Note: the PDK is modified. The flow below ran on ASAP7 with modified .lib files, in which the cells' delays, pin capacitances and power were randomly rescaled. The results are therefore not those of the original ASAP7. The other PDK files (.lef, .gds, wire RC) are unchanged.

<file path="config.mk">
export PLATFORM = asap7
export DESIGN_NAME = rf_port_arbiter
export DESIGN_NICKNAME = d
export VERILOG_FILES = /design/src/rtl/rf_port_arbiter.sv
export SDC_FILE = /design/constraint.sdc
export NUM_CORES = 1
export LEC_CHECK = 0
export ABC_AREA = 1
export BC_NLDM_LIB_FILES = /design/modified/asap7sc7p5t_AO_RVT_FF_nldm_211120.lib /design/modified/asap7sc7p5t_INVBUF_RVT_FF_nldm_220122.lib /design/modified/asap7sc7p5t_OA_RVT_FF_nldm_211120.lib /design/modified/asap7sc7p5t_SIMPLE_RVT_FF_nldm_211120.lib /design/modified/asap7sc7p5t_SEQ_RVT_FF_nldm_220123.lib
export BUFFER_PORTS_ARGS = -buffer_cell BUFx4_ASAP7_75t_R
export CORE_ASPECT_RATIO = 1.75
export CORE_MARGIN = 3
export CORE_UTILIZATION = 35
export CORNER = BC
export CTS_BUF_LIST = BUFx4_ASAP7_75t_R BUFx8_ASAP7_75t_R
export DETAILED_ROUTE_END_ITERATION = 16
export SYNTH_ARGS = -nofsm -noshare
export SYNTH_HDL_FRONTEND = slang
export SYNTH_SLANG_ARGS = --single-unit
export TNS_END_PERCENT = 50
</file>
<file path="constraint.sdc">
# times in ps, capacitances in fF
create_clock -name clk -period 370 [get_ports clk]
set_input_delay 18.5 -clock clk [delete_from_list [all_inputs] [get_ports clk]]
set_output_delay 18.5 -clock clk [all_outputs]
set_load 1 [all_outputs]
</file>
<file path="src/rtl/rf_port_arbiter.sv">
// rf_port_arbiter
//   Shares the single read port and single write port of register_file between
//   requester A (core pipeline) and requester B (load/store path).
//   One request is accepted per cycle with round-robin fairness. The register
//   file ports are driven combinationally from the granted request. A response
//   pulse is registered one cycle after acceptance.
//
//   Optional feature, macro RF_ARB_LOCK_EN: an accepted request with lock=1 pins
//   the ports to that requester until it issues an accepted lock=0 request, or
//   until LOCK_MAX cycles have passed. If the macro is undefined, the lock
//   inputs are ignored and the arbiter is pure round-robin.
//
// Ports
//   clk, reset                     clock, async active-high reset
//   {a,b}_req_valid/we/addr/wdata  request channel
//   {a,b}_req_lock                 request/hold lock
//   {a,b}_req_ready                grant (accept on valid && ready)
//   {a,b}_rsp_valid/data           one-cycle response, data = 0 for writes
//   rf_read_reg, rf_read_data      register_file read port 1
//   rf_write_reg/reg_write/write_data  register_file write port
//   locked                         lock FSM not idle
module rf_port_arbiter #(
  parameter int DATA_W   = 64,
  parameter int ADDR_W   = 5,
  parameter int LOCK_MAX = 16
) (
  input  logic              clk,
  input  logic              reset,
  input  logic              a_req_valid,
  input  logic              a_req_we,
  input  logic [ADDR_W-1:0] a_req_addr,
  input  logic [DATA_W-1:0] a_req_wdata,
  input  logic              a_req_lock,
  output logic              a_req_ready,
  output logic              a_rsp_valid,
  output logic [DATA_W-1:0] a_rsp_data,
  input  logic              b_req_valid,
  input  logic              b_req_we,
  input  logic [ADDR_W-1:0] b_req_addr,
  input  logic [DATA_W-1:0] b_req_wdata,
  input  logic              b_req_lock,
  output logic              b_req_ready,
  output logic              b_rsp_valid,
  output logic [DATA_W-1:0] b_rsp_data,
  output logic [ADDR_W-1:0] rf_read_reg,
  input  logic [DATA_W-1:0] rf_read_data,
  output logic [ADDR_W-1:0] rf_write_reg,
  output logic              rf_reg_write,
  output logic [DATA_W-1:0] rf_write_data,
  output logic              locked
);

  typedef enum logic [1:0] {IDLE, LOCK_A, LOCK_B} state_t;

  localparam int CNT_W = (LOCK_MAX > 2) ? $clog2(LOCK_MAX) : 1;
  localparam logic [CNT_W-1:0] CNT_LAST = CNT_W'(LOCK_MAX - 1);

  state_t           state, state_nxt;
  logic [CNT_W-1:0] lock_cnt, lock_cnt_nxt;
  logic             last_grant, last_grant_nxt;   // 0 = A, 1 = B
  logic             gnt_a, gnt_b, gnt_any;
  logic             sel_we;
  logic [ADDR_W-1:0] sel_addr;
  logic [DATA_W-1:0] sel_wdata, rsp_val;

`ifndef RF_ARB_LOCK_EN
  logic unused_lock;
  assign unused_lock = a_req_lock ^ b_req_lock;
`endif

  // Grants are forced low during reset so nothing reaches the register file.
  always_comb begin
    gnt_a = 1'b0;
    gnt_b = 1'b0;
    if (!reset) begin
      case (state)
        LOCK_A:  gnt_a = a_req_valid;
        LOCK_B:  gnt_b = b_req_valid;
        default: begin
          if (a_req_valid && b_req_valid) begin
            gnt_a = last_grant;
            gnt_b = !last_grant;
          end else begin
            gnt_a = a_req_valid;
            gnt_b = b_req_valid;
          end
        end
      endcase
    end
  end

  assign a_req_ready = gnt_a;
  assign b_req_ready = gnt_b;
  assign gnt_any     = gnt_a | gnt_b;
  assign sel_we      = gnt_b ? b_req_we    : a_req_we;
  assign sel_addr    = gnt_b ? b_req_addr  : a_req_addr;
  assign sel_wdata   = gnt_b ? b_req_wdata : a_req_wdata;

  always_comb begin
    rf_read_reg   = '0;
    rf_write_reg  = '0;
    rf_write_data = '0;
    rf_reg_write  = 1'b0;
    if (gnt_any) begin
      rf_read_reg   = sel_addr;
      rf_write_reg  = sel_addr;
      rf_write_data = sel_wdata;
      rf_reg_write  = sel_we && (sel_addr != '0);
    end
  end

  // x0 reads as zero regardless of what the register file returns.
  assign rsp_val = (sel_we || sel_addr == '0) ? '0 : rf_read_data;

  always_comb begin
    state_nxt      = state;
    lock_cnt_nxt   = lock_cnt;
    last_grant_nxt = last_grant;
    if (gnt_a)      last_grant_nxt = 1'b0;
    else if (gnt_b) last_grant_nxt = 1'b1;
`ifdef RF_ARB_LOCK_EN
    case (state)
      IDLE: begin
        lock_cnt_nxt = '0;
        if (gnt_a && a_req_lock)      state_nxt = LOCK_A;
        else if (gnt_b && b_req_lock) state_nxt = LOCK_B;
      end
      LOCK_A: begin
        if (gnt_a && !a_req_lock) begin
          state_nxt    = IDLE;
          lock_cnt_nxt = '0;
        end else if (lock_cnt == CNT_LAST) begin
          // Timeout: mark A as last served so B wins the next contention.
          state_nxt      = IDLE;
          lock_cnt_nxt   = '0;
          last_grant_nxt = 1'b0;
        end else begin
          lock_cnt_nxt = lock_cnt + 1'b1;
        end
      end
      LOCK_B: begin
        if (gnt_b && !b_req_lock) begin
          state_nxt    = IDLE;
          lock_cnt_nxt = '0;
        end else if (lock_cnt == CNT_LAST) begin
          state_nxt      = IDLE;
          lock_cnt_nxt   = '0;
          last_grant_nxt = 1'b1;
        end else begin
          lock_cnt_nxt = lock_cnt + 1'b1;
        end
      end
      default: begin
        state_nxt    = IDLE;
        lock_cnt_nxt = '0;
      end
    endcase
`endif
  end

  assign locked = (state != IDLE);

  always_ff @(posedge clk or posedge reset) begin
    if (reset) begin
      state       <= IDLE;
      lock_cnt    <= '0;
      last_grant  <= 1'b1;
      a_rsp_valid <= 1'b0;
      a_rsp_data  <= '0;
      b_rsp_valid <= 1'b0;
      b_rsp_data  <= '0;
    end else begin
      state       <= state_nxt;
      lock_cnt    <= lock_cnt_nxt;
      last_grant  <= last_grant_nxt;
      a_rsp_valid <= gnt_a;
      b_rsp_valid <= gnt_b;
      if (gnt_a) a_rsp_data <= rsp_val;
      if (gnt_b) b_rsp_data <= rsp_val;
    end
  end

endmodule

</file>
<file path="asap7_excerpts/config.mk">
# From asap7/config.mk (excerpt)
# A value set with ?= is a default, which the design's own settings replace.
export DONT_USE_CELLS          = *x1p*_ASAP7* *xp*_ASAP7*
export DONT_USE_CELLS          += SDF* ICG*
export MIN_ROUTING_LAYER       ?= M2
export MIN_CLK_ROUTING_LAYER   ?= M4
export MAX_ROUTING_LAYER       ?= M7
</file>
<file path="asap7_excerpts/tech.lef">
# From asap7/lef/asap7_tech_1x_201209.lef (excerpt)
LAYER M2
  TYPE ROUTING ;
  DIRECTION HORIZONTAL ;
  WIDTH 0.018 ;
  PITCH 0.045 0.036 ;
END M2
LAYER M3
  TYPE ROUTING ;
  DIRECTION VERTICAL ;
  PITCH 0.036 ;
  WIDTH 0.018 ;
END M3
LAYER M4
  TYPE ROUTING ;
  DIRECTION HORIZONTAL ;
  PITCH 0.048 ;
  WIDTH 0.024 ;
END M4
LAYER M5
  TYPE ROUTING ;
  DIRECTION VERTICAL ;
  PITCH 0.048 ;
  WIDTH 0.024 ;
END M5
LAYER M6
  TYPE ROUTING ;
  DIRECTION HORIZONTAL ;
  PITCH 0.064 ;
  WIDTH 0.032 ;
END M6
LAYER M7
  TYPE ROUTING ;
  DIRECTION VERTICAL ;
  PITCH 0.064 ;
  WIDTH 0.032 ;
  TYPE ROUTING ;
  DIRECTION VERTICAL ;
END M7
# From asap7/lef/asap7sc7p5t_28_R_1x_220121a.lef (excerpt)
SITE asap7sc7p5t
  CLASS CORE ;
  SIZE 0.054 BY 0.270 ;
END asap7sc7p5t
</file>
<file path="asap7_excerpts/setRC.tcl">
# From asap7/setRC.tcl (excerpt)
# Resistance in kohm and capacitance in fF, per um of wire. Final timing uses extracted values instead.
set_layer_rc -layer M2 -resistance 4.62311E-02 -capacitance 1.84542E-01
set_layer_rc -layer M3 -resistance 3.63251E-02 -capacitance 1.53955E-01
set_layer_rc -layer M4 -resistance 2.03083E-02 -capacitance 1.89434E-01
set_layer_rc -layer M5 -resistance 1.93005E-02 -capacitance 1.71593E-01
set_layer_rc -layer M6 -resistance 1.18619E-02 -capacitance 1.76146E-01
set_layer_rc -layer M7 -resistance 1.25311E-02 -capacitance 1.47030E-01
set_wire_rc -signal -resistance 3.23151E-02 -capacitance 1.73323E-01
set_wire_rc -clock -resistance 5.13971E-02 -capacitance 1.44549E-01
</file>
<file path="asap7_excerpts/modified/cells.lib">
/* modified .lib: these are not the original PDK's values */
/* Excerpt of the modified library that the flow read. Cells: for some kinds of gate, the type with
   the most total area after synthesis of the first run. It also covers part of the worst setup path
   after layout of the first run. Some of that path's arcs have their delay table, with only the
   index points near the path's slews and loads. Where several tables fit an arc's edges, the
   slowest sets its delay; tables that set no delay on this path are left out. The other tables are
   samples, cut to their first index points. All files have the units and conditions of the first.
   Other cells, attributes and tables are omitted. */
/* /design/modified/asap7sc7p5t_AO_RVT_FF_nldm_211120.lib (modified) */
library (asap7sc7p5t_AO_RVT_FF_nldm_211120) {
  delay_model : table_lookup;
  capacitive_load_unit (1,ff);
  leakage_power_unit : "1pW";
  time_unit : "1ps";
  voltage_unit : "1V";
  nom_voltage : 0.77;
  lu_table_template (delay_template_7x7_x1) {
    variable_1 : input_net_transition;
    variable_2 : total_output_net_capacitance;
  }
  power_lut_template (power_template_7x7_x1) {
    variable_1 : input_transition_time;
    variable_2 : total_output_net_capacitance;
  }
  cell (AOI21x1_ASAP7_75t_R) {
    area : 0.11664;
    leakage_power () {
      value : 96.1432;
    }
    pin (Y) {
      direction : output;
      function : "(!A1 * !B) + (!A2 * !B)";
      timing () {
        related_pin : "A1";
        timing_sense : negative_unate;
        timing_type : combinational;
        cell_rise (delay_template_7x7_x1) {
          index_1 ("10, 20");
          index_2 ("11.52, 23.04");
          values ( \
            "23.7689, 43.0311", \
            "25.3439, 44.605" \
          );
        }
      }
      internal_power () {
        related_pin : "B";
        when : "(!A1 * !A2)";
        rise_power (power_template_7x7_x1) {
          index_1 ("5, 10, 20");
          index_2 ("0.36, 0.72");
          values ( \
            "0.393008, 0.398794", \
            "0.386394, 0.389604", \
            "0.391531, 0.392679" \
          );
        }
      }
    }
    pin (A1) {
      direction : input;
      capacitance : 1.07862;
    }
    pin (A2) {
      direction : input;
      capacitance : 0.9481;
    }
    pin (B) {
      direction : input;
      capacitance : 1.08021;
    }
  }
}
/* /design/modified/asap7sc7p5t_INVBUF_RVT_FF_nldm_220122.lib (modified) */
library (asap7sc7p5t_INVBUF_RVT_FF_nldm_211120) {
  lu_table_template (delay_template_7x7_x1) {
    variable_1 : input_net_transition;
    variable_2 : total_output_net_capacitance;
  }
  cell (BUFx2_ASAP7_75t_R) {
    area : 0.0729;
    leakage_power () {
      value : 124.379;
    }
    pin (Y) {
      direction : output;
      function : "A";
    }
    pin (A) {
      direction : input;
      capacitance : 0.444322;
    }
  }
  cell (BUFx4_ASAP7_75t_R) {
    area : 0.10206;
    pin (Y) {
      direction : output;
      function : "A";
      timing () {
        related_pin : "A";
        timing_sense : positive_unate;
        timing_type : combinational;
        cell_fall (delay_template_7x7_x1) {
          index_1 ("5, 10, 20");
          index_2 ("2.88, 5.76, 11.52");
          values ( \
            "20.842, 23.6636, 28.3482", \
            "22.4982, 25.3715, 30.073", \
            "26.3139, 29.1704, 33.8698" \
          );
        }
      }
    }
    pin (A) {
      direction : input;
      capacitance : 0.448114;
    }
  }
  cell (BUFx6f_ASAP7_75t_R) {
    area : 0.1458;
    pin (Y) {
      direction : output;
      function : "A";
      timing () {
        related_pin : "A";
        timing_sense : positive_unate;
        timing_type : combinational;
        cell_rise (delay_template_7x7_x1) {
          index_1 ("10, 20, 40, 80, 160, 320");
          index_2 ("5.76, 11.52, 23.04, 46.08");
          values ( \
            "15.8898, 19.093, 25.0253, 36.4929", \
            "18.7001, 21.9172, 27.8854, 39.3765", \
            "22.5733, 25.871, 31.8372, 43.3833", \
            "27.6428, 31.0506, 37.0261, 48.433", \
            "33.9137, 37.5128, 43.5906, 55.121", \
            "40.9499, 45.002, 51.4891, 63.0458" \
          );
        }
      }
    }
    pin (A) {
      direction : input;
      capacitance : 1.02653;
    }
  }
  cell (INVx1_ASAP7_75t_R) {
    area : 0.04374;
    leakage_power () {
      value : 27.7238;
    }
    pin (Y) {
      direction : output;
      function : "!A";
      timing () {
        related_pin : "A";
        timing_sense : negative_unate;
        timing_type : combinational;
        cell_fall (delay_template_7x7_x1) {
          index_1 ("5, 10");
          index_2 ("2.88, 5.76, 11.52");
          values ( \
            "6.71325, 11.3154, 20.4965", \
            "7.84509, 12.4025, 21.5664" \
          );
        }
      }
    }
    pin (A) {
      direction : input;
      capacitance : 0.64953;
    }
  }
}
/* /design/modified/asap7sc7p5t_OA_RVT_FF_nldm_211120.lib (modified) */
library (asap7sc7p5t_OA_RVT_FF_nldm_211120) {
  lu_table_template (delay_template_7x7_x1) {
    variable_1 : input_net_transition;
    variable_2 : total_output_net_capacitance;
  }
  cell (OA211x2_ASAP7_75t_R) {
    area : 0.11664;
    leakage_power () {
      value : 127.449;
    }
    pin (Y) {
      direction : output;
      function : "(A1 * B * C) + (A2 * B * C)";
      timing () {
        related_pin : "B";
        timing_sense : positive_unate;
        timing_type : combinational;
        when : "(A1 * A2 * C)";
        cell_fall (delay_template_7x7_x1) {
          index_1 ("5, 10, 20");
          index_2 ("1.44, 2.88");
          values ( \
            "26.8494, 29.8723", \
            "28.5122, 31.5316", \
            "31.7963, 34.82" \
          );
        }
      }
    }
    pin (A1) {
      direction : input;
      capacitance : 0.627753;
    }
    pin (A2) {
      direction : input;
      capacitance : 0.661686;
    }
    pin (B) {
      direction : input;
      capacitance : 0.50694;
    }
    pin (C) {
      direction : input;
      capacitance : 0.518823;
    }
  }
}
/* /design/modified/asap7sc7p5t_SIMPLE_RVT_FF_nldm_211120.lib (modified) */
library (asap7sc7p5t_SIMPLE_RVT_FF_nldm_250407) {
  lu_table_template (delay_template_7x7) {
    variable_1 : input_net_transition;
    variable_2 : total_output_net_capacitance;
  }
  power_lut_template (power_template_7x7) {
    variable_1 : input_transition_time;
    variable_2 : total_output_net_capacitance;
  }
  cell (AND3x1_ASAP7_75t_R) {
    area : 0.08748;
    cell_leakage_power : 61.2582;
    leakage_power () {
      value : 61.2582;
    }
    pin (Y) {
      direction : output;
      function : "(A * B * C)";
      timing () {
        related_pin : "A";
        timing_sense : positive_unate;
        timing_type : combinational;
        cell_rise (delay_template_7x7) {
          index_1 ("5, 10, 20");
          index_2 ("0.72, 1.44, 2.88");
          values ( \
            "20.043, 23.3005, 28.8629", \
            "21.6409, 24.8803, 30.434", \
            "24.8082, 28.0646, 33.6359" \
          );
        }
      }
    }
    pin (A) {
      direction : input;
      capacitance : 0.718654;
    }
    pin (B) {
      direction : input;
      capacitance : 0.673692;
    }
    pin (C) {
      direction : input;
      capacitance : 0.709959;
    }
  }
  cell (NAND2x1_ASAP7_75t_R) {
    area : 0.08748;
    pin (Y) {
      direction : output;
      function : "(!A) + (!B)";
      timing () {
        related_pin : "B";
        timing_sense : negative_unate;
        timing_type : combinational;
        cell_fall (delay_template_7x7) {
          index_1 ("40, 80");
          index_2 ("0.72, 1.44");
          values ( \
            "7.0308, 9.57676", \
            "8.18407, 11.4732" \
          );
        }
      }
    }
    pin (A) {
      direction : input;
      capacitance : 0.841604;
    }
    pin (B) {
      direction : input;
      capacitance : 0.842829;
    }
  }
  cell (NAND2x2_ASAP7_75t_R) {
    area : 0.1458;
    cell_leakage_power : 189.861;
    leakage_power () {
      value : 189.861;
    }
    pin (Y) {
      direction : output;
      function : "(!A) + (!B)";
    }
    pin (A) {
      direction : input;
      capacitance : 1.63729;
    }
    pin (B) {
      direction : input;
      capacitance : 1.73297;
    }
  }
  cell (NOR2x1_ASAP7_75t_R) {
    area : 0.08748;
    cell_leakage_power : 43.5793;
    leakage_power () {
      value : 43.5793;
    }
    pin (Y) {
      direction : output;
      function : "(!A * !B)";
      timing () {
        related_pin : "A";
        timing_sense : negative_unate;
        timing_type : combinational;
        cell_rise (delay_template_7x7) {
          index_1 ("5, 10");
          index_2 ("0.72, 1.44");
          values ( \
            "8.23732, 10.5307", \
            "9.71692, 12.0835" \
          );
        }
      }
      internal_power () {
        related_pin : "B";
        rise_power (power_template_7x7) {
          index_1 ("5, 10, 20");
          index_2 ("0.72, 1.44");
          values ( \
            "0.885821, 0.906292", \
            "0.863061, 0.880037", \
            "0.859039, 0.867652" \
          );
        }
      }
    }
    pin (A) {
      direction : input;
      capacitance : 1.12212;
    }
    pin (B) {
      direction : input;
      capacitance : 1.13732;
    }
  }
  cell (TIEHIx1_ASAP7_75t_R) {
    area : 0.04374;
    cell_leakage_power : 0.726471;
    leakage_power () {
      value : 0.726471;
    }
    pin (H) {
      direction : output;
      function : "1";
    }
  }
}
/* /design/modified/asap7sc7p5t_SEQ_RVT_FF_nldm_220123.lib (modified) */
library (asap7sc7p5t_SEQ_RVT_FF_nldm_220123) {
  lu_table_template (delay_template_7x7) {
    variable_1 : input_net_transition;
    variable_2 : total_output_net_capacitance;
  }
  power_lut_template (passive_power_template_7x1) {
    variable_1 : input_transition_time;
  }
  cell (DFFASRHQNx1_ASAP7_75t_R) {
    area : 0.37908;
    leakage_power () {
      value : 198.298;
    }
    pin (QN) {
      direction : output;
      function : "IQN";
      timing () {
        related_pin : "CLK";
        timing_sense : non_unate;
        timing_type : rising_edge;
        cell_rise (delay_template_7x7) {
          index_1 ("10, 20");
          index_2 ("0.72, 1.44");
          values ( \
            "25.3829, 27.7207", \
            "27.1701, 29.5081" \
          );
        }
      }
    }
    pin (CLK) {
      direction : input;
      capacitance : 0.472963;
      internal_power () {
        when : "(!D * !RESETN * !SETN * !QN)";
        rise_power (passive_power_template_7x1) {
          index_1 ("5, 10");
          values ( \
            "0.357915, 0.352736" \
          );
        }
      }
    }
    pin (D) {
      direction : input;
      capacitance : 0.586023;
    }
    pin (RESETN) {
      direction : input;
      capacitance : 0.754734;
    }
    pin (SETN) {
      direction : input;
      capacitance : 1.09459;
    }
    ff (IQN,IQNN) {
      clear : "!SETN";
      clocked_on : "CLK";
      next_state : "!D";
      preset : "!RESETN";
    }
  }
}
</file>
The following results are with the modified .lib, not the original.
# --- Use of the excerpt's cells after synthesis of the first run ---
synth_cells_by_type:
  columns: ["cell_type", "n", "total_area_um2"]
  rows:
  - ["DFFASRHQNx1", 131, 49.659]
  - ["AOI21x1", 138, 16.096]
  - ["NOR2x1", 129, 11.285]
  - ["INVx1", 208, 9.098]
  - ["NAND2x2", 61, 8.894]
  - ["OA211x2", 65, 7.582]
  - ["NAND2x1", 72, 6.299]
  - ["BUFx2", 40, 2.916]
  - ["BUFx6f", 4, 0.583]
  - ["AND3x1", 3, 0.262]
  - ["TIEHIx1", 1, 0.044]
  - ["types not in the excerpt (9)", 30, 4.053]
  - ["all cells", 882, 116.771]

# --- Worst setup path after layout of the first run, arc by arc ---
# Extracted parasitics: loads include the wires, and delays are computed at the effective capacitance, not at the whole load.
layout_path_start:
  path_type: "register to output"
  launch_clock_arrival_ps: 50.5
layout_arcs:
  columns: ["cell_type", "arc", "edge_in_out", "wire_delay_in_ps", "input_slew_ps", "load_cap_fF", "arc_delay_ps", "out_arrival_ps"]
  rows:
  - ["DFFASRHQNx1", "CLK->QN", "rise->rise", 0.0, 13.1, 0.80, 26.2, 76.6]
  - ["INVx1", "A->Y", "rise->fall", 0.1, 9.0, 3.41, 8.3, 85.0]
  - ["AOI21x1", "A1->Y", "fall->rise", 0.3, 13.4, 21.57, 37.6, 122.9]
  - ["BUFx6f", "A->Y", "rise->rise", 5.6, 92.7, 11.77, 31.8, 160.3]
  - ["BUFx6f", "A->Y", "rise->rise", 1.4, 19.6, 38.13, 27.7, 189.4]
  - ["NAND2x1", "B->Y", "rise->fall", 16.0, 69.5, 0.60, 7.4, 212.7]
  - ["OA211x2", "B->Y", "fall->fall", 0.0, 11.6, 1.48, 29.1, 241.8]
  - ["BUFx4", "A->Y", "fall->fall", 0.3, 13.1, 1.45, 22.2, 264.3]
layout_path_end:
  t_arrival_ps: 264.5
  required_ps: 351.5
  setup_slack_ps: 87.0

The following results are with the modified .lib, not the original.
==> results of run 1 <==
==> where the power goes <==
part / internal, W / total, W / switching, W
clock network: 0.000259 / 0.000468 / 0.000209
registers: 0.000651 / 0.000680 / 0.0000284
logic: 0.000515 / 0.000888 / 0.000373
==> per-stage QoR <==
stage	instances	total power [W]	hold slack, ps
finish	1687	0.00204	2.38
global route	1687	0.00212	0.426
CTS	1686	0.00206	0.0258
detailed placement	1556	0.00157	33.3
global placement	1555	0.00156	33.1
floorplan	1012	0.00117	21.1
==> metal layers <==
metal / global-route usage (%) / part of all wire (%) / vias to the layer above
M1: - / - / 3762
M2: 13.7 / 31 / 4842
M3: 12.8 / 38 / 627
M4: 11.3 / 28 / 117
M5: 2.07 / 3.5 / 0
M6: 0 / 0 / 0
M7: 0 / 0 / -
==> state kept, by name, indices dropped and copies added (netlist names) <==
register / cells
b_rsp_valid: 1
a_rsp_data: 64
b_rsp_data: 64
a_rsp_valid: 1
last_grant: 1
==> cell usage in the layout (no fill, tap or decap), types with 3 or more instances in the layout <==
| cell type | count |
|---|---|
| DFFASRHQNx1 | 131 |
| AOI21x1 | 138 |
| AND3x1 | 3 |
| NAND2x2 | 61 |
| OA211x2 | 65 |
| NAND2x1 | 72 |
| BUFx8 | 17 |
| BUFx4 | 415 |
| INVx5 | 3 |
| NOR2x1 | 129 |
| INVx1 | 208 |
| BUFx6f | 12 |
| BUFx3 | 7 |
| INVx4 | 6 |
| BUFx2 | 101 |
| TIEHIx1 | 131 |
==> cell type report <==
type | instances | area, µm² | area share (%)
inverter | 209 | 9.17 | 5.18
tie | 132 | 5.77 | 3.26
sequential | 131 | 49.7 | 28.0
tap | 176 | 5.13 | 2.90
multi-input combinational | 475 | 51.3 | 29.0
clock inverter | 12 | 1.02 | 0.576
clock buffer | 18 | 3.08 | 1.74
timing repair buffer | 534 | 52.0 | 29.4
==> what timing repair did <==
action,in CTS,in global routing
hold buffers,100,1
setup endpoints to repair,0,0
hold endpoints to repair,128,1
==> final timing paths <==
kind | slack [ps] | from | to
max in group asynchronous | 289 | reset | b_rsp_data[53]$_DFFE_PP0P_
max reg2reg | 126 | last_grant$_DFFE_PP1P_ | b_rsp_data[1]$_DFFE_PP0P_
min reg2reg | 33 | last_grant$_DFFE_PP1P_ | last_grant$_DFFE_PP1P_
max | 87 | last_grant$_DFFE_PP1P_ | rf_write_data[38]
min in group asynchronous | 26 | reset | a_rsp_data[40]$_DFFE_PP0P_
min | 2 | rf_read_data[4] | b_rsp_data[4]$_DFFE_PP0P_
==> tightest hold or removal path: stages <==
cell and delay [ps]:
BUFx2 12, BUFx4 19, NAND2x2 7, AOI21x1 4
==> cells by family (layout without fill, tap and decap cells) <==
family          count (synthesis)  count (layout)  synth area share [%]
flops                         131             131                  42.5
compound gates                208             208                  20.9
simple gates                  267             267                  23.0
buf+inv                       274             773                  13.5
other cells                     2             132                0.0749
==> out/metrics.cfg, run 1 <==
[critical_path]
cp_top_family = buffers and inverters
path_depth = 7
worstPathArrival_ps = 264
worstRegToRegCells = 9
crit_required_ps = 352
path_max_fanout = 44
cp_num_buf_inv = 4
cp-start-kind = register
crit_top_cell = BUFx6f
crit_path_max_incr_delay_ps = 38
crit_path_end_kind = output pin
worstSetupPathType = register to output pin
cp_slowest_cell = AOI21x1
path_cells = INVx1, AOI21x1, BUFx6f, BUFx6f, NAND2x1, OA211x2, BUFx4

[clocking]
cts_root_buffer = BUFx8
clk_pin_slew_ps = 13
ctsLongestPathBuffers = 2
cts_buffers = 17
cts_tree = done
htreeDepth = 4
post_cts_resized = 0
cts_setup_buffers = 0
cts.sink_count = 131
clkLatencyLatePin_ps = 50

[yosys]
synth_area_leaders = DFFASRHQNx1 (43%), AOI21x1 (14%), NOR2x1 (9.7%)
syn_inst = 882
synth_common_cells = INVx1 (208), AOI21x1 (138), DFFASRHQNx1 (131), NOR2x1 (129), NAND2x1 (72)
ys_async_sr_fraction_pct = 100
synth_area_leader_cell = DFFASRHQNx1
ys.flop_type = DFFASRHQNx1
yosysWarnings = 1
synth_cell_types = 20
ys_seq_elements = 131
synth_top_area_share_pct = 42.5
synth_area_um2 = 117
avgSynthCellArea_um2 = 0.132
ys_seq_area_share_pct = 42.5
synth_most_common_cell = INVx1

[drt]
drt_wl_total_um = 3970
wl_m2_um = 1220
drc_errors = 0
ant_nets = 0
num_vias = 9348
dr_wl_m3_um = 1510
vias_per_cell = 5.54
dr_wl_m4_um = 1100
drtIter0Drc = 253
drtPass1Iterations = 4
wire_per_inst_um = 2.35

[global_routing]
grt_pass1_vias = 9115
gr-total-overflow = 0
track_usage_pct = 7.92
grt_start_max_net_pins = 132
grt_pass1_wl_um = 5690

[floorplanning]
placementRows = 88
dieArea_um2 = 597
num_io_pins = 418
core_um2 = 327
die_w_um = 19.8
start_util_pct = 35.7
die_h_um = 30.2

[timing]
post-route-period-util_pct = 76.5
hold_viol = 0
finalSetupTns_ps = 0
period_needed_ps = 283
maxSlewViolCount = 0
max_freq_ghz = 3.53
tightest_slew_ps = 218
relSlewSlack_pct = 31.9
rsz0062_at_grt = no
skew_ps = 3.21
finalSetupViolCount = 0
setup_ws_ps = 87.0

[min_path]
min_path_cells = 4
hp-class = input pin to register

[final_layout]
n_antenna_cell = 0
final_area_um2 = 177
fill_cells = 1772
area_growth_pct = 51.6
final_util_pct = 54.1
nNetsFinal = 1710
final_layout_size_suffix_gt1_share_pct = 45.9

[job]
max_cap_viol_count = 0

[place]
placed_cell_area_um2 = 166
gp_congestion = 0.567
place_ws_ps = 124
hpwl_um = 3290
portBuffers = 414

[power]
p_leak_nw = 119
ir_drop_uv = 3520
p_per_area_mw_per_mm2 = 11500

[status]
outcome = complete, no violations

(Power assumes the default switching activity.)
==> run 2, diff against run 1 <==
- clock period: 370 -> 295 ps (I/O delays scaled with it)
The following results are with the modified .lib, not the original.
==> run 2 against run 1 <==
  * Global-route usage increased by 0.079 points
  * Clock power rose by 28%
  * Via count grew 3.1%
  * First-iteration DRC count fell by 28%
  * Non-clock buffer count is 32 higher
  * Sequential cell count is the same
  * Core utilization increased by 0.82 points
  * Power rose by 26%
  * Sequential share of layout area down 0.42 points
  * Worst hold slack gained 1.7 ps
  * Highest routed layer unchanged
==> out/metrics.cfg, run 2 (same netlist as run 1, synthesis figures left out) <==
[critical_path]
crit_path_end_kind = output pin
cp-start-kind = register
cp_num_buf_inv = 4  ; unchanged
r2r_start = last_grant$_DFFE_PP1P_
worstRegToRegCells = 6  ; -3
path_cells = INVx1, AOI21x1, BUFx6f, BUFx6f, BUFx4
crit_path_max_incr_delay_ps = 38  ; about the same
reg2reg_to = b_rsp_data[22]$_DFFE_PP0P_
worstPathArrival_ps = 244  ; -20 ps
reg2reg_slack_ps = 89  ; -38 ps
path_max_fanout = 40  ; -9.1%
cp_top_family = buffers and inverters
crit_required_ps = 280  ; -71 ps
worstSetupPathType = register to output pin
cp_slowest_cell = BUFx6f
crit_top_cell = BUFx6f

[power]
power_switching_w = 0.000767  ; +26%
p_sw_share_pct = 29.8  ; -0.15 points
pwr-share-seq_pct = 33.1  ; -0.3 points
p_int_w = 0.00181  ; +27%
combinationalPowerShare_pct = 43.5  ; about the same
p_per_area_mw_per_mm2 = 14300  ; +24%
pwr-share-clk_pct = 23.4  ; +0.4 points
p_leak_nw = 121  ; +2.2%
ir_drop_uv = 4540  ; +29%

[place]
hpwl_um = 3320  ; +0.84%
placed_cell_area_um2 = 166  ; +0.39%
dp_cells = 1562  ; +0.39%
gp_congestion = 0.554  ; -2.4%
portBuffers = 414  ; unchanged

[timing]
rsz0062_at_grt = no
skew_ps = 2.04  ; -1.17 ps
max_freq_ghz = 3.86
post-route-period-util_pct = 87.9
finalSetupTns_ps = 0  ; unchanged
period_needed_ps = 259
tightest_slew_ps = 202  ; -15.9 ps
finalSetupViolCount = 0  ; unchanged
hold_viol = 0  ; unchanged
maxSlewViolCount = 0  ; unchanged
relSlewSlack_pct = 36.9  ; +5.0 points

[min_path]
min_from = rf_read_data[39]
hold_end = a_rsp_data[39]$_DFFE_PP0P_
hp-class = input pin to register
min_path_cells = 4  ; unchanged

[global_routing]
grt_pass1_wl_um = 5770  ; +1.4%
gr-total-overflow = 0  ; unchanged
track_usage_pct = 8.00  ; +0.079 points
use_m2_pct = 14.6  ; +0.87 points
busiest_layer = M2
grt_start_max_net_pins = 132  ; unchanged
grtUsagem4_pct = 10.7  ; -0.60 points
grtUsagem3_pct = 12.7  ; -0.19 points
grt_pass1_vias = 9295  ; +2.0%

[final_layout]
final_util_pct = 54.9  ; +0.82 points
final_cell_mix = BUFx4 (415), INVx1 (208), AOI21x1 (138)
nNetsFinal = 1742  ; +1.9%
fin_cells = 1720  ; +2.0%
n_antenna_cell = 0  ; unchanged
reg_top3 = a_rsp_data: 64 flops, b_rsp_data: 64 flops
area_growth_pct = 53.9
final_area_um2 = 180  ; +1.5%
final_layout_size_suffix_gt1_share_pct = 47.0  ; +1.2 points
final_common_cell = BUFx4

[drt]
wl_m2_um = 1270  ; +4.4%
drtIter0Drc = 182  ; -28%
vias_per_cell = 5.61  ; +1.2%
drt_wl_total_um = 3990  ; +0.43%
ant_nets = 0  ; unchanged
dr_wl_m3_um = 1480  ; -1.7%
drtPass1Iterations = 4  ; unchanged
dr_wl_m4_um = 1070  ; -2.6%
num_vias = 9641  ; +3.1%
drc_errors = 0  ; unchanged
wire_per_inst_um = 2.32  ; -1.5%

[clocking]
post_cts_resized = 0  ; unchanged
htreeDepth = 4  ; unchanged
ctsLongestPathBuffers = 2  ; unchanged
cts_tree = done
cts_buffers = 17  ; unchanged
cts_root_buffer = BUFx8
clkLatencyLatePin_ps = 49  ; about the same
clk_pin_slew_ps = 12  ; about the same
cts.sink_count = 131  ; unchanged

[status]
outcome = complete, no violations

[floorplanning]
core_um2 = 327  ; unchanged
die_w_um = 19.8  ; unchanged
num_io_pins = 418  ; unchanged
die_h_um = 30.2  ; unchanged
placementRows = 88  ; unchanged
start_util_pct = 35.7  ; unchanged
dieArea_um2 = 597  ; unchanged

[job]
max_cap_viol_count = 0  ; unchanged

## run 2: changes by cell type in the layout (fill, tap and decap cells not counted)
cell / before / now
INVx3: 2 / 3
INVx5: 3 / 4
BUFx8: 17 / 18
BUFx3: 7 / 11
INVx4: 6 / 3
BUFx6f: 12 / 14
INVx2: 2 / 3
BUFx2: 101 / 127
## run 2: power by group through the flow
stage	Sequential [W]	Combinational [W]	Clock, W
after floorplan	0.000863	0.000606	0
after global placement	0.000867	0.00109	0
after detailed placement	0.000867	0.00110	0
after CTS	0.000853	0.00114	0.000616
after global routing	0.000858	0.00118	0.000635
final	0.000853	0.00112	0.000601
## run 2: cell type report
type | count | area (µm²)
Fill cell | 1772 | 147
Timing Repair Buffer | 566 | 54.5
Multi-Input combinational cell | 475 | 51.3
Inverter | 209 | 9.17
Clock buffer | 19 | 3.25
Tie cell | 132 | 5.77
Clock inverter | 12 | 0.991
Tap cell | 176 | 5.13
Sequential cell | 131 | 49.7
## run 2: how the worst max path moves through the flow
stage | end | cells after the start | slack [ps] | from
2_1_floorplan | a_rsp_data[10]$_DFFE_PP0P_ | 6 | 78 | reset
3_3_place_gp | b_req_ready | 7 | 76 | reset
3_5_place_dp | b_req_ready | 7 | 77 | reset
4_1_cts | b_req_ready | 5 | 33 | last_grant$_DFFE_PP1P_
5_1_grt | b_req_ready | 5 | 25 | last_grant$_DFFE_PP1P_
6_report | b_req_ready | 5 | 36 | last_grant$_DFFE_PP1P_
## run 2: repair_timing
item / CTS / global route
hold endpoints to repair: 128 / 0
setup buffers: 0 / 0
hold buffers: 127 / 0
## run 2: metrics by stage
stage                     hold slack, ps  setup slack, ps  power (W)
after floorplan                     17.3             77.9    0.00147
after global placement              32.9             75.9    0.00196
after detailed placement            33.0             76.8    0.00196
after CTS                           1.50             33.3    0.00261
after global routing                1.76             24.5    0.00267
final                               4.10             35.8    0.00257
## run 2: per-layer routing
| metal | share of wire (%) | vias to the layer above |
|---|---|---|
| M7 | 0 | - |
| M6 | 0 | 0 |
| M5 | 4.0 | 0 |
| M4 | 27 | 114 |
| M3 | 37 | 672 |
| M2 | 32 | 5028 |
| M1 | - | 3827 |
## run 2: worst register-to-register path, delay by kind of cell, from the launching register on
| family | cells | stage delay [ps] |
|---|---|---|
| simple gates | 1 | 20 |
| buf+inv | 3 | 107 |
| flops | 1 | 26 |
| compound gates | 2 | 46 |
==> run 3, diff against run 2 <==
==> constraint.sdc (replaced) <==
# times in ps, capacitances in fF
create_clock -name clk -period 295 [get_ports clk]
set_input_delay 59 -clock clk [delete_from_list [all_inputs] [get_ports clk]]
set_output_delay 59 -clock clk [all_outputs]
set_load 1 [all_outputs]
The following results are with the modified .lib, not the original.
==> run 3 against run 2 <==
  * Sequential cell count did not move
  * Maximum frequency is 4.7% lower
  * Count of clock-buffer cells in the layout unchanged
  * Die area did not move
  * Via count down 5.8%
  * Setup slack worse by 13 ps
  * Critical endpoint is now rf_write_data[10]
==> out/metrics.cfg, run 3 (same netlist as run 1, synthesis figures left out) <==
[global_routing]
track_usage_pct = 8.02  ; +0.016 points
grt_pass1_vias = 8777  ; -5.6%
gr-total-overflow = 0  ; unchanged
grt_pass1_wl_um = 5690  ; -1.5%
grt_start_max_net_pins = 68  ; -48%

[critical_path]
cp_num_buf_inv = 5  ; +1
crit_path_max_incr_delay_ps = 37  ; about the same
path_cells = BUFx4, INVx4, NAND2x2, INVx1, AO21x1, BUFx6f, OA211x2, BUFx4
cp_slowest_cell = OA211x2
worstRegToRegCells = 10  ; +4
path_max_fanout = 31  ; -23%
crit_required_ps = 236  ; -44 ps
cp_top_family = buffers and inverters
worstSetupPathType = input pin to output pin
r2r_start = last_grant$_DFFE_PP1P_
crit_path_end_kind = output pin
crit_top_cell = BUFx4
reg2reg_to = a_rsp_data[33]$_DFFE_PP0P_
worstPathArrival_ps = 213  ; -31 ps
cp-start-kind = input pin
reg2reg_slack_ps = 84  ; -5 ps

[power]
p_int_w = 0.00179  ; -1.1%
p_leak_nw = 114  ; -5.7%
pwr-share-seq_pct = 33.3  ; +0.2 points
p_sw_share_pct = 30.2  ; +0.39 points
p_per_area_mw_per_mm2 = 14900  ; +4.2%
power_switching_w = 0.000773  ; +0.77%
combinationalPowerShare_pct = 42.4  ; -1.1 points
pwr-share-clk_pct = 24.4  ; +1.0 points
ir_drop_uv = 4110  ; -9.4%

[timing]
rsz0062_at_grt = no
setup_ws_ps = 22.9  ; -12.9 ps
finalSetupViolCount = 0  ; unchanged
skew_ps = 4.21  ; +2.17 ps
hold_viol = 0  ; unchanged
hold_ws_ps = 28.3  ; +24.2 ps
tightest_slew_ps = 180  ; -22.3 ps
period_needed_ps = 272  ; +12.9 ps
maxSlewViolCount = 0  ; unchanged
finalSetupTns_ps = 0  ; unchanged
relSlewSlack_pct = 43.9  ; +7.0 points
post-route-period-util_pct = 92.2  ; +4.4 points
max_freq_ghz = 3.68  ; -4.7%

[min_path]
hold_end = a_rsp_data[36]$_DFFE_PP0P_
min_path_cells = 3  ; -1
min_from = rf_read_data[36]
hp-class = input pin to register

[floorplanning]
dieArea_um2 = 597  ; unchanged
placementRows = 88  ; unchanged
start_util_pct = 35.7  ; unchanged
num_io_pins = 418  ; unchanged
die_w_um = 19.8  ; unchanged
core_um2 = 327  ; unchanged
die_h_um = 30.2  ; unchanged

[clocking]
clkLatencyLatePin_ps = 51  ; +2 ps
clk_pin_slew_ps = 14  ; +2 ps
cts_buffers = 17  ; unchanged
cts_setup_buffers = 0  ; unchanged
htreeDepth = 4  ; unchanged
cts_tree = done
cts_root_buffer = BUFx8
post_cts_resized = 0  ; unchanged
cts.sink_count = 131  ; unchanged
ctsLongestPathBuffers = 2  ; unchanged
cts_hold_buf = 0  ; -100%

[drt]
num_vias = 9085  ; -5.8%
dr_wl_m3_um = 1500  ; +1.0%
drt_wl_total_um = 4010  ; +0.53%
wl_m2_um = 1240  ; -2.8%
drc_errors = 0  ; unchanged
dr_wl_m4_um = 1090  ; +1.5%
ant_nets = 0  ; unchanged
drtPass1Iterations = 4  ; unchanged
drtIter0Drc = 208  ; +14%
wire_per_inst_um = 2.51  ; +8.1%
vias_per_cell = 5.68  ; +1.3%

[place]
hpwl_um = 3440  ; +3.6%
place_ws_ps = 25.9  ; -50.9 ps
gp_congestion = 0.565  ; +2.0%
portBuffers = 414  ; unchanged

[final_layout]
final_util_pct = 52.5  ; -2.5 points
final_cell_mix = BUFx4 (415), INVx1 (208), AOI21x1 (138)
area_growth_pct = 47.0
reg_top3 = a_rsp_data: 64 flops, b_rsp_data: 64 flops
final_layout_size_suffix_gt1_share_pct = 42.6  ; -4.5 points
final_common_cell = BUFx4
nNetsFinal = 1621  ; -6.9%
n_antenna_cell = 0  ; unchanged

[status]
outcome = complete, no violations

[job]
max_cap_viol_count = 0  ; unchanged

[run 3: cell types whose count changed in the layout (fill, tap and decap cells not counted)]
cell / delta
INVx5: +1
INVx4: +3
BUFx2: -127
INVx2: -3
CKINVDCx5p33: +1
BUFx6f: +3
BUFx3: +3
INVx3: -1
[run 3: worst max path at each step]
stage                                      start                 to  slack (ps)  depth (start not counted)
final                                      reset  rf_write_data[10]          23                          8
after detailed placement                   reset  rf_write_data[10]          26                          8
after global routing      last_grant$_DFFE_PP1P_  rf_write_data[35]          17                          6
after CTS                 last_grant$_DFFE_PP1P_  rf_write_data[32]          25                          6
after global placement                     reset  rf_write_data[10]          28                          8
after floorplan                            reset    rf_write_reg[1]           9                          8
[run 3: worst register-to-register path, stage delays in order, from the launching register on]
cell,delay (ps)
DFFASRHQNx1,26
INVx1,10
AOI21x1,21
BUFx6f,32
NAND2x1,14
AOI211x1,13
AOI21x1,14
BUFx3,23
BUFx3,29
NAND2x2,12
AOI21x1,6
[run 3: power by group through the flow]
stage / Clock, W / Combinational [W] / Sequential, W
floorplan: 0 / 0.000606 / 0.000863
global placement: 0 / 0.00110 / 0.000866
detailed placement: 0 / 0.00110 / 0.000867
CTS: 0.000641 / 0.00111 / 0.000852
global route: 0.000660 / 0.00115 / 0.000857
finish: 0.000623 / 0.00108 / 0.000851
[run 3: final cells by class]
| class | instances | area [µm²] |
|---|---|---|
| timing repair buffer | 445 | 46.0 |
| tap | 176 | 5.13 |
| clock buffer | 19 | 3.25 |
| fill | 1770 | 156 |
| inverter | 209 | 9.19 |
| multi-input combinational | 475 | 51.3 |
| tie | 132 | 5.77 |
| clock inverter | 13 | 1.41 |
| sequential | 131 | 49.7 |
[run 3: metal layers]
layer | vias up | global-route usage (%) | part of all wire, %
M1 | 3586 | - | -
M2 | 4758 | 13.8 | 31
M3 | 632 | 12.8 | 37
M4 | 109 | 11.1 | 27
M5 | 0 | 2.66 | 4.6
M6 | 0 | 0 | 0
M7 | - | 0 | 0
[run 3: through the flow]
stage / area (µm²) / instances / power, W
finish: 172 / 1600 / 0.00256
floorplan: 122 / 1012 / 0.00147
detailed placement: 167 / 1568 / 0.00197
global placement: 167 / 1568 / 0.00197
global route: 172 / 1600 / 0.00267
CTS: 172 / 1600 / 0.00260
